--- src/rtl/serial_adder_pkg.sv ---
// Shared types and elaboration helpers for the digit-serial add/subtract unit.
package adder_pkg;

  typedef enum logic [1:0] {
    IDLE = 2'd0,
    RUN  = 2'd1,
    DONE = 2'd2
  } adder_state_t;

  // True when DIGIT is a legal slice size for a WIDTH-bit operand.
  function automatic bit digits_ok(input int width, input int digit);
    return (digit > 0) && (digit <= width) && ((width % digit) == 0);
  endfunction

endpackage

--- src/rtl/serial_adder_if.sv ---
// Request/result bundle between a client and the serial adder.
interface serial_adder_if #(
  parameter int WIDTH = 8
) ();
  logic             start;
  logic [WIDTH-1:0] a;
  logic [WIDTH-1:0] b;
  logic             cin;
  logic             sub;
  logic             busy;
  logic             done;
  logic [WIDTH-1:0] sum;
  logic             cout;
  logic             overflow;

  modport master (
    output start, a, b, cin, sub,
    input  busy, done, sum, cout, overflow
  );

  modport slave (
    input  start, a, b, cin, sub,
    output busy, done, sum, cout, overflow
  );
endinterface

--- src/rtl/serial_adder_digit_adder.sv ---
// Combinational DIGIT-bit ripple of full adders; also exposes the carry
// entering the top bit so the caller can derive signed overflow.
module digit_adder #(
  parameter int DIGIT = 1
) (
  input  logic [DIGIT-1:0] x,
  input  logic [DIGIT-1:0] y,
  input  logic             ci,
  output logic [DIGIT-1:0] s,
  output logic             co,
  output logic             c_msb
);

  logic [DIGIT:0] cv;

  // Ripple the carry through each full adder of the digit.
  always_comb begin
    cv    = '0;
    s     = '0;
    cv[0] = ci;
    for (int i = 0; i < DIGIT; i++) begin
      s[i]    = x[i] ^ y[i] ^ cv[i];
      cv[i+1] = (x[i] & y[i]) | (x[i] & cv[i]) | (y[i] & cv[i]);
    end
    co    = cv[DIGIT];
    c_msb = cv[DIGIT-1];
  end

endmodule

--- src/rtl/serial_adder.sv ---
// Digit-serial add/subtract engine: one DIGIT-bit slice per clock, carry held
// in a register between slices, result published with a one-cycle done pulse.
module serial_adder
  import adder_pkg::*;
#(
  parameter int WIDTH = 8,
  parameter int DIGIT = 1
) (
  input logic          clk,
  input logic          rst,
  serial_adder_if.slave bus
);

  localparam int NDIG = WIDTH / DIGIT;
  localparam int CW   = (NDIG > 1) ? $clog2(NDIG) : 1;

  if (!digits_ok(WIDTH, DIGIT) || (WIDTH < 2)) begin : g_bad_params
    $error("serial_adder: WIDTH must be >= 2 and divisible by DIGIT");
  end

  adder_state_t     state_q, state_d;
  logic [CW-1:0]    cnt_q, cnt_d;
  logic [WIDTH-1:0] opa_q, opa_d;
  logic [WIDTH-1:0] opb_q, opb_d;
  logic             carry_q, carry_d;
  logic [WIDTH-1:0] res_q, res_d;
  logic [WIDTH-1:0] sum_q, sum_d;
  logic             cout_q, cout_d;
  logic             ovf_q, ovf_d;

  logic [DIGIT-1:0]       dig_s;
  logic                   dig_co;
  logic                   dig_cmsb;
  logic [WIDTH+DIGIT-1:0] res_cat;
  logic [WIDTH-1:0]       res_shift;
  logic                   last_digit;

  digit_adder #(.DIGIT(DIGIT)) u_digit (
    .x     (opa_q[DIGIT-1:0]),
    .y     (opb_q[DIGIT-1:0]),
    .ci    (carry_q),
    .s     (dig_s),
    .co    (dig_co),
    .c_msb (dig_cmsb)
  );

  // New digit enters at the top, so after NDIG slices the LSB digit sits at bit 0.
  assign res_cat    = {dig_s, res_q};
  assign res_shift  = res_cat[WIDTH+DIGIT-1:DIGIT];
  assign last_digit = (cnt_q == CW'(NDIG - 1));

  // Next-state, datapath shifting and result capture.
  always_comb begin
    state_d = state_q;
    cnt_d   = cnt_q;
    opa_d   = opa_q;
    opb_d   = opb_q;
    carry_d = carry_q;
    res_d   = res_q;
    sum_d   = sum_q;
    cout_d  = cout_q;
    ovf_d   = ovf_q;
    case (state_q)
      IDLE, DONE: begin
        if (bus.start) begin
          // Subtraction folds into addition: A + ~B + ~cin.
          opa_d   = bus.a;
          opb_d   = bus.sub ? ~bus.b : bus.b;
          carry_d = bus.cin ^ bus.sub;
          cnt_d   = '0;
          state_d = RUN;
        end else begin
          state_d = IDLE;
        end
      end
      RUN: begin
        opa_d   = opa_q >> DIGIT;
        opb_d   = opb_q >> DIGIT;
        carry_d = dig_co;
        res_d   = res_shift;
        cnt_d   = cnt_q + CW'(1);
        if (last_digit) begin
          sum_d   = res_shift;
          cout_d  = dig_co;
          ovf_d   = dig_cmsb ^ dig_co;
          state_d = DONE;
        end else begin
          state_d = RUN;
        end
      end
      default: begin
        state_d = IDLE;
      end
    endcase
  end

  // State and datapath registers with synchronous reset.
  always_ff @(posedge clk) begin
    if (rst) begin
      state_q <= IDLE;
      cnt_q   <= '0;
      opa_q   <= '0;
      opb_q   <= '0;
      carry_q <= 1'b0;
      res_q   <= '0;
      sum_q   <= '0;
      cout_q  <= 1'b0;
      ovf_q   <= 1'b0;
    end else begin
      state_q <= state_d;
      cnt_q   <= cnt_d;
      opa_q   <= opa_d;
      opb_q   <= opb_d;
      carry_q <= carry_d;
      res_q   <= res_d;
      sum_q   <= sum_d;
      cout_q  <= cout_d;
      ovf_q   <= ovf_d;
    end
  end

  assign bus.busy     = (state_q == RUN);
  assign bus.done     = (state_q == DONE);
  assign bus.sum      = sum_q;
  assign bus.cout     = cout_q;
  assign bus.overflow = ovf_q;

endmodule

--- src/flat_wrapper.sv ---
// flat-port wrapper written by rule: the top's interface ports become plain ports
module serial_adder_flat import adder_pkg::*;
#(
  parameter int WIDTH = 8,
  parameter int DIGIT = 1
)
  (clk, rst, bus_start, bus_a, bus_b, bus_cin, bus_sub, bus_busy, bus_done, bus_sum, bus_cout, bus_overflow);
  serial_adder_if #(.WIDTH(WIDTH)) bus_i ();
  input logic clk;
  input logic rst;
  input wire logic [$bits(bus_i.start)-1:0] bus_start;
  input wire logic [$bits(bus_i.a)-1:0] bus_a;
  input wire logic [$bits(bus_i.b)-1:0] bus_b;
  input wire logic [$bits(bus_i.cin)-1:0] bus_cin;
  input wire logic [$bits(bus_i.sub)-1:0] bus_sub;
  output wire logic [$bits(bus_i.busy)-1:0] bus_busy;
  output wire logic [$bits(bus_i.done)-1:0] bus_done;
  output wire logic [$bits(bus_i.sum)-1:0] bus_sum;
  output wire logic [$bits(bus_i.cout)-1:0] bus_cout;
  output wire logic [$bits(bus_i.overflow)-1:0] bus_overflow;
  assign bus_i.start = bus_start;
  assign bus_i.a = bus_a;
  assign bus_i.b = bus_b;
  assign bus_i.cin = bus_cin;
  assign bus_i.sub = bus_sub;
  assign bus_busy = bus_i.busy;
  assign bus_done = bus_i.done;
  assign bus_sum = bus_i.sum;
  assign bus_cout = bus_i.cout;
  assign bus_overflow = bus_i.overflow;
  serial_adder #(.WIDTH(WIDTH), .DIGIT(DIGIT)) u_core (.clk(clk), .rst(rst), .bus(bus_i));
endmodule
--- config.mk ---
export PLATFORM = ihp-sg13g2
export DESIGN_NAME = serial_adder_flat
export DESIGN_NICKNAME = d
export VERILOG_FILES = /design/src/rtl/serial_adder_pkg.sv /design/src/rtl/serial_adder_if.sv /design/src/rtl/serial_adder_digit_adder.sv /design/src/rtl/serial_adder.sv /design/src/flat_wrapper.sv
export SDC_FILE = /design/constraint.sdc
export NUM_CORES = 1
export LEC_CHECK = 0
export CAP_MARGIN = 20
export CORE_MARGIN = 20
export CORE_UTILIZATION = 50
export DETAILED_ROUTE_END_ITERATION = 7
export DONT_BUFFER_PORTS = 1
export GPL_TIMING_DRIVEN = 0
export PLACE_DENSITY = 0.78
export SYNTH_ARGS = -nofsm -noshare
export SYNTH_HDL_FRONTEND = slang
export SYNTH_HIERARCHICAL = 1
export SYNTH_SLANG_ARGS = --single-unit
--- constraint.sdc ---
create_clock -name clk -period 0.8 [get_ports clk]
set_clock_uncertainty 0.05 [all_clocks]
set_input_delay 0.12 -clock clk [delete_from_list [all_inputs] [get_ports clk]]
set_output_delay 0.12 -clock clk [all_outputs]
set_load 0.01 [all_outputs]
--- ihp-sg13g2_excerpts/config.mk ---
# From ihp-sg13g2/config.mk (excerpt)
# The design's config.mk overrides what is set with ?=.
export DONT_USE_CELLS += \
sg13g2_lgcp_1 \
sg13g2_sighold \
sg13g2_slgcp_1 \
sg13g2_dfrbp_2
export IO_PLACER_V ?= Metal2
export IO_PLACER_H ?= Metal3
export CORE_MARGIN ?= 17.5
export PLACE_DENSITY ?= 0.65
export MIN_ROUTING_LAYER    ?= Metal2
export MAX_ROUTING_LAYER    ?= Metal5
--- ihp-sg13g2_excerpts/tech.lef ---
# From ihp-sg13g2/lef/sg13g2_tech.lef (excerpt)
LAYER Metal1
  TYPE ROUTING ;
  DIRECTION HORIZONTAL ;
  PITCH 0.42 ;
  WIDTH 0.16 ;
END Metal1
LAYER Metal2
  TYPE ROUTING ;
  DIRECTION VERTICAL ;
  PITCH 0.48 ;
  WIDTH 0.20 ;
END Metal2
LAYER Metal3
  TYPE ROUTING ;
  DIRECTION HORIZONTAL ;
  PITCH 0.42 ;
  WIDTH 0.20 ;
END Metal3
LAYER Metal4
  TYPE ROUTING ;
  DIRECTION VERTICAL ;
  PITCH 0.48 ;
  WIDTH 0.20 ;
END Metal4
LAYER Metal5
  TYPE ROUTING ;
  DIRECTION HORIZONTAL ;
  PITCH 0.42 ;
  WIDTH 0.20 ;
END Metal5
# From ihp-sg13g2/lef/sg13g2_stdcell.lef (excerpt)
SITE CoreSite
  CLASS CORE ;
  SIZE 0.48 BY 3.78 ;
END CoreSite
--- ihp-sg13g2_excerpts/setRC.tcl ---
# From ihp-sg13g2/setRC.tcl (excerpt)
# Resistance in kohm and capacitance in pF, per um of wire. Final timing uses extracted values instead.
set_layer_rc -layer Metal2 -resistance 2.53519E-03 -capacitance 1.69121E-04
set_layer_rc -layer Metal3 -resistance 1.54329E-03 -capacitance 1.82832E-04
set_layer_rc -layer Metal4 -resistance 6.31424E-04 -capacitance 1.66454E-04
set_layer_rc -layer Metal5 -resistance 6.84051E-04 -capacitance 8.57431E-05
set_wire_rc -signal -resistance 2.07259E-03 -capacitance 1.73072E-04
set_wire_rc -clock -resistance 2.48603E-03 -capacitance 1.44812E-04
--- ihp-sg13g2_excerpts/cells.lib ---
/* Parts of the Liberty data used for synthesis and timing (excerpt, values as in the source). It
   holds, for a selection of cell families, the type with the most total area after synthesis. Some
   cells of the worst setup path after synthesis are included. Delay tables are given for some arcs
   of that path, cut to the rows and columns near its slews and loads. Everything else is left out.
   */
/* ihp-sg13g2/lib/sg13g2_stdcell_typ_1p20V_25C.lib */
library (sg13g2_stdcell_typ_1p20V_25C) {
  delay_model : table_lookup;
  capacitive_load_unit (1,pf);
  leakage_power_unit : "1pW";
  time_unit : "1ns";
  voltage_unit : "1V";
  input_threshold_pct_fall : 50;
  input_threshold_pct_rise : 50;
  nom_temperature : 25;
  nom_voltage : 1.2;
  output_threshold_pct_fall : 50;
  output_threshold_pct_rise : 50;
  slew_lower_threshold_pct_fall : 20;
  slew_lower_threshold_pct_rise : 20;
  slew_upper_threshold_pct_fall : 80;
  slew_upper_threshold_pct_rise : 80;
  operating_conditions (sg13g2_stdcell_typ_1p20V_25C) {
    process : 1;
    temperature : 25;
    voltage : 1.2;
  }
  lu_table_template (TIMING_DELAY_7x7ds1) {
    variable_1 : input_net_transition;
    variable_2 : total_output_net_capacitance;
  }
  cell (sg13g2_a21oi_1) {
    area : 9.072;
    cell_leakage_power : 114.477;
    pin (Y) {
      direction : "output";
      function : "!((A1*A2)+B1)";
      timing () {
        related_pin : "A2";
        timing_sense : negative_unate;
        timing_type : combinational;
        cell_rise (TIMING_DELAY_7x7ds1) {
          index_1 ("0.0186, 0.0966");
          index_2 ("0.001, 0.0234");
          values ( \
            "0.0549455, 0.186451", \
            "0.0831245, 0.219637" \
          );
        }
      }
    }
    pin (A1) {
      direction : "input";
      capacitance : 0.00301392;
    }
    pin (A2) {
      direction : "input";
      capacitance : 0.00304949;
    }
    pin (B1) {
      direction : "input";
      capacitance : 0.00287829;
    }
  }
  cell (sg13g2_buf_8) {
    area : 23.5872;
    pin (X) {
      direction : "output";
      function : "A";
      timing () {
        related_pin : "A";
        timing_sense : positive_unate;
        timing_type : combinational;
        cell_fall (TIMING_DELAY_7x7ds1) {
          index_1 ("0.0186, 0.0966, 0.174");
          index_2 ("0.001, 0.1872, 0.312");
          values ( \
            "0.0630408, 0.128584, 0.164302", \
            "0.100198, 0.166951, 0.202729", \
            "0.124937, 0.193854, 0.229647" \
          );
        }
      }
    }
    pin (A) {
      direction : "input";
      capacitance : 0.00856578;
    }
  }
  cell (sg13g2_dfrbpq_1) {
    area : 48.9888;
    cell_leakage_power : 510.516;
    pin (Q) {
      direction : "output";
      function : "IQ";
      timing () {
        related_pin : "CLK";
        timing_sense : non_unate;
        timing_type : rising_edge;
        cell_fall (TIMING_DELAY_7x7ds1) {
          index_1 ("0.0186, 0.0966, 0.174");
          index_2 ("0.001, 0.0234");
          values ( \
            "0.154285, 0.209118", \
            "0.191894, 0.246853", \
            "0.217177, 0.272107" \
          );
        }
      }
    }
    pin (CLK) {
      direction : "input";
      capacitance : 0.00276968;
    }
    pin (D) {
      direction : "input";
      capacitance : 0.00141962;
    }
    pin (RESET_B) {
      direction : "input";
      capacitance : 0.00508666;
    }
    ff (IQ,IQN) {
      clear : "RESET_B'";
      clocked_on : "CLK";
      next_state : "D";
    }
  }
  cell (sg13g2_nand2b_2) {
    area : 14.5152;
    pin (Y) {
      direction : "output";
      function : "!(!A_N*B)";
      timing () {
        related_pin : "A_N";
        timing_sense : positive_unate;
        timing_type : combinational;
        cell_fall (TIMING_DELAY_7x7ds1) {
          index_1 ("0.0186, 0.0966");
          index_2 ("0.001, 0.0468");
          values ( \
            "0.0842136, 0.188233", \
            "0.122387, 0.226631" \
          );
        }
      }
    }
    pin (A_N) {
      direction : "input";
      capacitance : 0.00219968;
    }
    pin (B) {
      direction : "input";
      capacitance : 0.00561566;
    }
  }
  cell (sg13g2_nand3_1) {
    area : 9.072;
    cell_leakage_power : 87.1848;
    pin (Y) {
      direction : "output";
      function : "!(A*B*C)";
    }
    pin (A) {
      direction : "input";
      capacitance : 0.00287977;
    }
    pin (B) {
      direction : "input";
      capacitance : 0.00300949;
    }
    pin (C) {
      direction : "input";
      capacitance : 0.00297917;
    }
  }
  cell (sg13g2_xor2_1) {
    area : 14.5152;
    cell_leakage_power : 184.817;
    pin (X) {
      direction : "output";
      function : "(A^B)";
    }
    pin (A) {
      direction : "input";
      capacitance : 0.00574527;
    }
    pin (B) {
      direction : "input";
      capacitance : 0.00513561;
    }
  }
}
Word level (Yosys, flattened, before mapping)
Index checks and enable logic that the tools add are counted.
- add/sub/neg operators: 1
- equal/unequal tests: 4
- muxes and demuxes: 12
- bitwise logic cells: 10
- reduce and logical (&&, ||, !) cells: 5
- operators by type and width (operator ; count):
    $pmux W8 S2 ; 2
    $mux W8 ; 3
    $not A8 Y8 ; 1
    $pmux W3 S2 ; 1
    $pmux W2 S2 ; 1
    $reduce_and A2 Y1 ; 2
    $xor A1 B1 Y1 ; 4
    $add A3 B1 Y3 const B ; 1
    $and A1 B1 Y1 ; 3
    $eq A3 B3 Y1 const B ; 1
    $mux W3 ; 1
    $eq A2 B1 Y1 const B ; 1
    $eq A2 B2 Y1 const B ; 1
    $logic_not A2 Y1 ; 1
    $mux W1 ; 2
    $mux W2 ; 1
    $ne A2 B2 Y1 const B ; 1
    $or A1 B1 Y1 ; 2
    $pmux W1 S2 ; 1
    $reduce_bool A2 Y1 ; 1
    $reduce_or A2 Y1 ; 1
- bits in registers: 40
- input port bits: 21
- output and inout bits: 12
- logic and storage cells: 41

Logic depth before layout (Yosys ltp)
- depth after elaboration: 4
- gate-level depth with buffers: 6
- mapped depth without buffers: 5

Cells and area by module
Netlist, hierarchy kept.
- modules (own cells, without submodules) (module ; times used ; cells an instance ; area an instance (um^2)):
    serial_adder ; 1 ; 194 ; 3468.6
    digit_adder ; 1 ; 6 ; 59.9

Worst setup path before layout
OpenSTA, ideal clock, no wires.
- path type: reg2reg
- from: register u_core.state_q[1]
- to: register u_core.cnt_q[2]
- library setup time: 123 ps
- arrival time: 629 ps
- data required time: 627 ps
- path slack: -3 ps
- cell stages (with the launch flop): 6
- path buffers: 2
- cells stage by stage: dfrbpq_1 nand2b_2 buf_8 buf_8 or3_1 a21oi_1
- longest elaborated chain between the ends: 4
- elaborated cells between the ends (all ways): 8
- ends and longest elaborated chain (item ; line ; text):
    start: declaration ; serial_adder.sv:21 ; adder_state_t state_q, state_d;
    start signal: assignment ; serial_adder.sv:110 ; state_q <= state_d;
    $eq A2 B2 Y1 / $logic_not A2 Y1 (equally long branches) ; serial_adder.sv:63 ; case (state_q)
    $reduce_or A2 Y1 ; serial_adder.sv:63 ;
    $ne A2 B2 Y1 (no source line) / $reduce_bool A2 Y1 (equally long branches) ; -- ;
    $reduce_and A2 Y1 (no source line) ; -- ;
    end signal: assignment ; serial_adder.sv:111 ; cnt_q <= cnt_d;
    end: declaration ; serial_adder.sv:22 ; logic [CW-1:0] cnt_q, cnt_d;
Several ways; a longest one is shown, not always the timed one.
A chain may end at the register's enable or synchronous reset.

Worst setup path in the final report
- from: register u_core.state_q[1]
- to: output bus_busy
- longest elaborated chain between the ends: 1
- ends and longest elaborated chain (item ; line ; text):
    $eq A2 B1 Y1 ; serial_adder.sv:122 ; assign bus.busy = (state_q == RUN);
    end: declaration ; flat_wrapper.sv:16 ; output wire logic [$bits(bus_i.busy)-1:0] bus_busy;
No other way between the ends.

Cells and area after synthesis, for the excerpt's cell types
- instances and area (cell type ; count ; area of all instances (um^2)):
    dfrbpq_1 ; 39 ; 1910.6
    a21oi_1 ; 39 ; 353.8
    nand3_1 ; 29 ; 263.1
    xor2_1 ; 10 ; 145.2
    buf_8 ; 5 ; 117.9
    nand2b_2 ; 1 ; 14.5
    other types (15) ; 77 ; 723.4
    all cells ; 200 ; 3528.4

Slew, load and delay along the worst setup path after synthesis
OpenSTA, ideal clock, no wires.
- path type: reg2reg
- launch clock arrival: 0.0000 ns
- arcs (cell type ; pins ; edge in and out ; input slew (ns) ; load capacitance (pF) ; arc delay (ns) ; output arrival (ns)):
    dfrbpq_1 ; CLK -> Q ; rise -> fall ; 0.0000 ; 0.0044 ; 0.1536 ; 0.1536
    nand2b_2 ; A_N -> Y ; fall -> fall ; 0.0242 ; 0.0084 ; 0.1038 ; 0.2575
    buf_8 ; A -> X ; fall -> fall ; 0.0462 ; 0.0366 ; 0.0888 ; 0.3463
    buf_8 ; A -> X ; fall -> fall ; 0.0300 ; 0.0371 ; 0.0812 ; 0.4275
    or3_1 ; B -> X ; fall -> fall ; 0.0297 ; 0.0030 ; 0.1388 ; 0.5664
    a21oi_1 ; A2 -> Y ; fall -> rise ; 0.0345 ; 0.0014 ; 0.0631 ; 0.6295
- arrival time: 0.6295 ns
- data required time: 0.6267 ns
- path slack: -0.0028 ns

==> impl_metrics.json <==
{
  "drv_slew": 0,
  "fin_util": 0.763,
  "cts_root_buf": "buf_4",
  "use_metal3": 0.103,
  "hold_path_depth": 2,
  "maxCapViolCount": 0,
  "rsz0062_at_grt": "true",
  "n_tap_cell": 0,
  "worstMarginPinSlew_ns": 0.229,
  "synth-seq-cells": 39,
  "synth_area_per_cell_um2": 17.6,
  "use_metal2": 0.199,
  "dp_hpwl_um": 5110,
  "gp_congestion": 0.507,
  "initial_core_util": 0.532,
  "rrSetupSlack_ns": -0.19,
  "ys.warnings.count": 5,
  "metal2Wirelength_um": 4570,
  "syn_to_final_growth_pct": 43.3,
  "timing.setup.tns_ns": -5.85,
  "grt-ovfl-total": 0,
  "cts.reportedPaths.clkPinSlew_ns": 0.04,
  "leakagePower_nw": 152,
  "drive_gt1_frac": 0.250,
  "busiest_layer": "Metal2",
  "crit_arrival_ns": 0.82,
  "syn_inst": 200,
  "grtUsagemetal4": 0,
  "ys_top_cells_by_area": "dfrbpq_1, a21oi_1, nand3_1",
  "port_buffers": 0,
  "metal4_length_um": 404,
  "rows": 21,
  "clockBufferDepth": 2,
  "wl_metal3_um": 3220,
  "final.period_utilization": 1.24,
  "min_from": "bus_a[1]",
  "grt_max_degree": 9,
  "vias_per_cell": 6.10,
  "die_x_um": 124,
  "netlist_area_mm2": 0.00353,
  "postRouteAntennaNets": 0,
  "ir_drop_mv": 5.39,
  "timing.fmax_mhz": 1010,
  "final.min_clock_period_ns": 0.994,
  "antenna_found_initial": 0,
  "io_pins": 33,
  "slew_headroom": 0.908,
  "reg2regPathDepth": 7,
  "finalSetupViolCount": 40,
  "power.total_mw": 4.31,
  "fin_hold_ws_ns": 0.0200,
  "pwr_density_cell_mw_per_mm2": 851,
  "grt_pass1_vias": 1823,
  "firstDrtPassIters": 4,
  "dr_total_vias": 1780,
  "layout_setup_ws_ns": -0.194,
  "numCtsBuffers": 9,
  "synth_top_area_cell": "dfrbpq_1",
  "hp-class": "in -> reg",
  "groute.usage.overall": 0.0726,
  "seq_area_frac_synth": 0.541,
  "path_class": "reg -> out",
  "worstHoldEndpoint": "u_core/opa_q[1]$_SDFFE_PP0P_",
  "start_kind": "register",
  "synth_top_cell_area_share": 0.541,
  "violations": "setup timing",
  "antennaDiodeCount": 0,
  "dp_slack_ns": -0.579,
  "grt_pass1_wl_um": 12400,
  "wl_per_cell_um": 28.1,
  "drt-total-wl_um": 8190,
  "die_h_um": 124,
  "r2r_start": "u_core/state_q[1]$_SDFF_PP0_",
  "h-tree-depth": 3,
  "reg2reg_to": "u_core/opb_q[0]$_SDFFE_PP0P_",
  "clock-sinks": 39,
  "synth_cell_type_count": 21,
  "dieArea_mm2": 0.0154,
  "core-area_mm2": 0.00663,
  "synth_commonest_cells": "a21oi_1, dfrbpq_1, nand3_1",
  "outcome": "complete, but fails checks",
  "worstPathRequired_ns": 0.63,
  "path_max_fanout": 8,
  "cts_tree": "built",
  "finalHoldViolations": 0,
  "clk_latency_ns": 0.22,
  "drc": 0,
  "drt_iter0_drc": 98,
  "drv_fanout": 0,
  "end_kind": "output pin",
  "fin_nets": 314,
  "yosys_most_used_dff": "dfrbpq_1"
}
## state kept, by name, summed over array words and instances (netlist names)
name                 count
u_core/res_q             7
u_core/bus.cout          1
u_core/cnt_q             3
u_core/state_q           2
u_core/bus.sum           8
u_core/opa_q             8
u_core/carry_q           1
u_core/opb_q             8
u_core/bus.overflow      1
## power by group
group          switching [mW]  internal (mW)
logic                   0.281          0.403
registers              0.0372           2.73
clock network           0.439          0.416
total                   0.757           3.55
## metrics by stage
step                instances  instance area, um2
detailed placement        257                3960
global route              292                5060
floorplan                 238                3830
finish                    292                5060
global placement          238                3830
CTS                       288                4870
## worst max-delay path by stage
stage | from | endpoint | slack (ns) | cells after the start
after detailed placement | u_core/state_q[0]$_SDFF_PP0_ | u_core/res_q[5]$_SDFFE_PP0P_ | -0.58 | 8
after CTS | u_core/state_q[1]$_SDFF_PP0_ | bus_busy | -0.20 | 6
after global routing | u_core/state_q[1]$_SDFF_PP0_ | bus_busy | -0.26 | 6
after global placement | u_core/cnt_q[1]$_SDFFE_PP0P_ | u_core/bus.sum[2]$_SDFFE_PP0P_ | -0.11 | 4
after floorplan | u_core/state_q[1]$_SDFF_PP0_ | u_core/cnt_q[2]$_SDFFE_PP0P_ | 0.001 | 5
final | u_core/state_q[1]$_SDFF_PP0_ | bus_busy | -0.19 | 6
## layout make-up
class	instances	area, um2
sequential	39	1920
timing repair buffer	44	925
clock inverter	1	5.44
fill	237	1570
inverter	1	18.1
clock buffer	9	131
buffer	20	365
multi-input combinational	139	1410
tie	39	283
## critical path, cell delays in order, from the launching register on
cell      delay, ns
dfrbpq_1       0.17
nand2b_2       0.11
buf_8          0.09
inv_8          0.03
buf_16         0.07
buf_16         0.06
buf_16         0.07
## repair_timing
action,CTS,global route
hold buffers,8,1
pin swaps,32,22
hold endpoints to repair,8,1
endpoints found under the setup margin,40,40
setup buffers,13,3
resized for setup,75,19
## layout by cell type (no fill, tap or decap), types with 3 or more instances in the layout
cell / count
a21oi_1: 33
a21oi_2: 6
a22oi_1: 15
buf_1: 16
buf_16: 13
buf_2: 9
buf_4: 14
buf_8: 12
dfrbpq_1: 33
dfrbpq_2: 6
dlygate4sd3_1: 9
nand2_1: 9
nand2_2: 8
nand2b_1: 3
nand3_1: 29
nor2b_1: 4
o21ai_1: 11
tiehi: 39
xor2_1: 10
## cell families after synthesis
| family | count (synthesis) | synth area share |
|---|---|---|
| buffers and inverters | 21 | 0.0797 |
| AOI/OAI and AO/OA | 65 | 0.175 |
| xor gates and xnor gates | 12 | 0.0494 |
| other | 1 | 0.00206 |
| DFF | 39 | 0.541 |
| and+or+nand+nor | 62 | 0.153 |
## layer usage
layer,share of wire,vias up
Metal5,0,-
Metal4,0.049,0
Metal3,0.39,74
Metal2,0.56,824
Metal1,-,882
No activity file was read; power rests on OpenSTA's default activity.
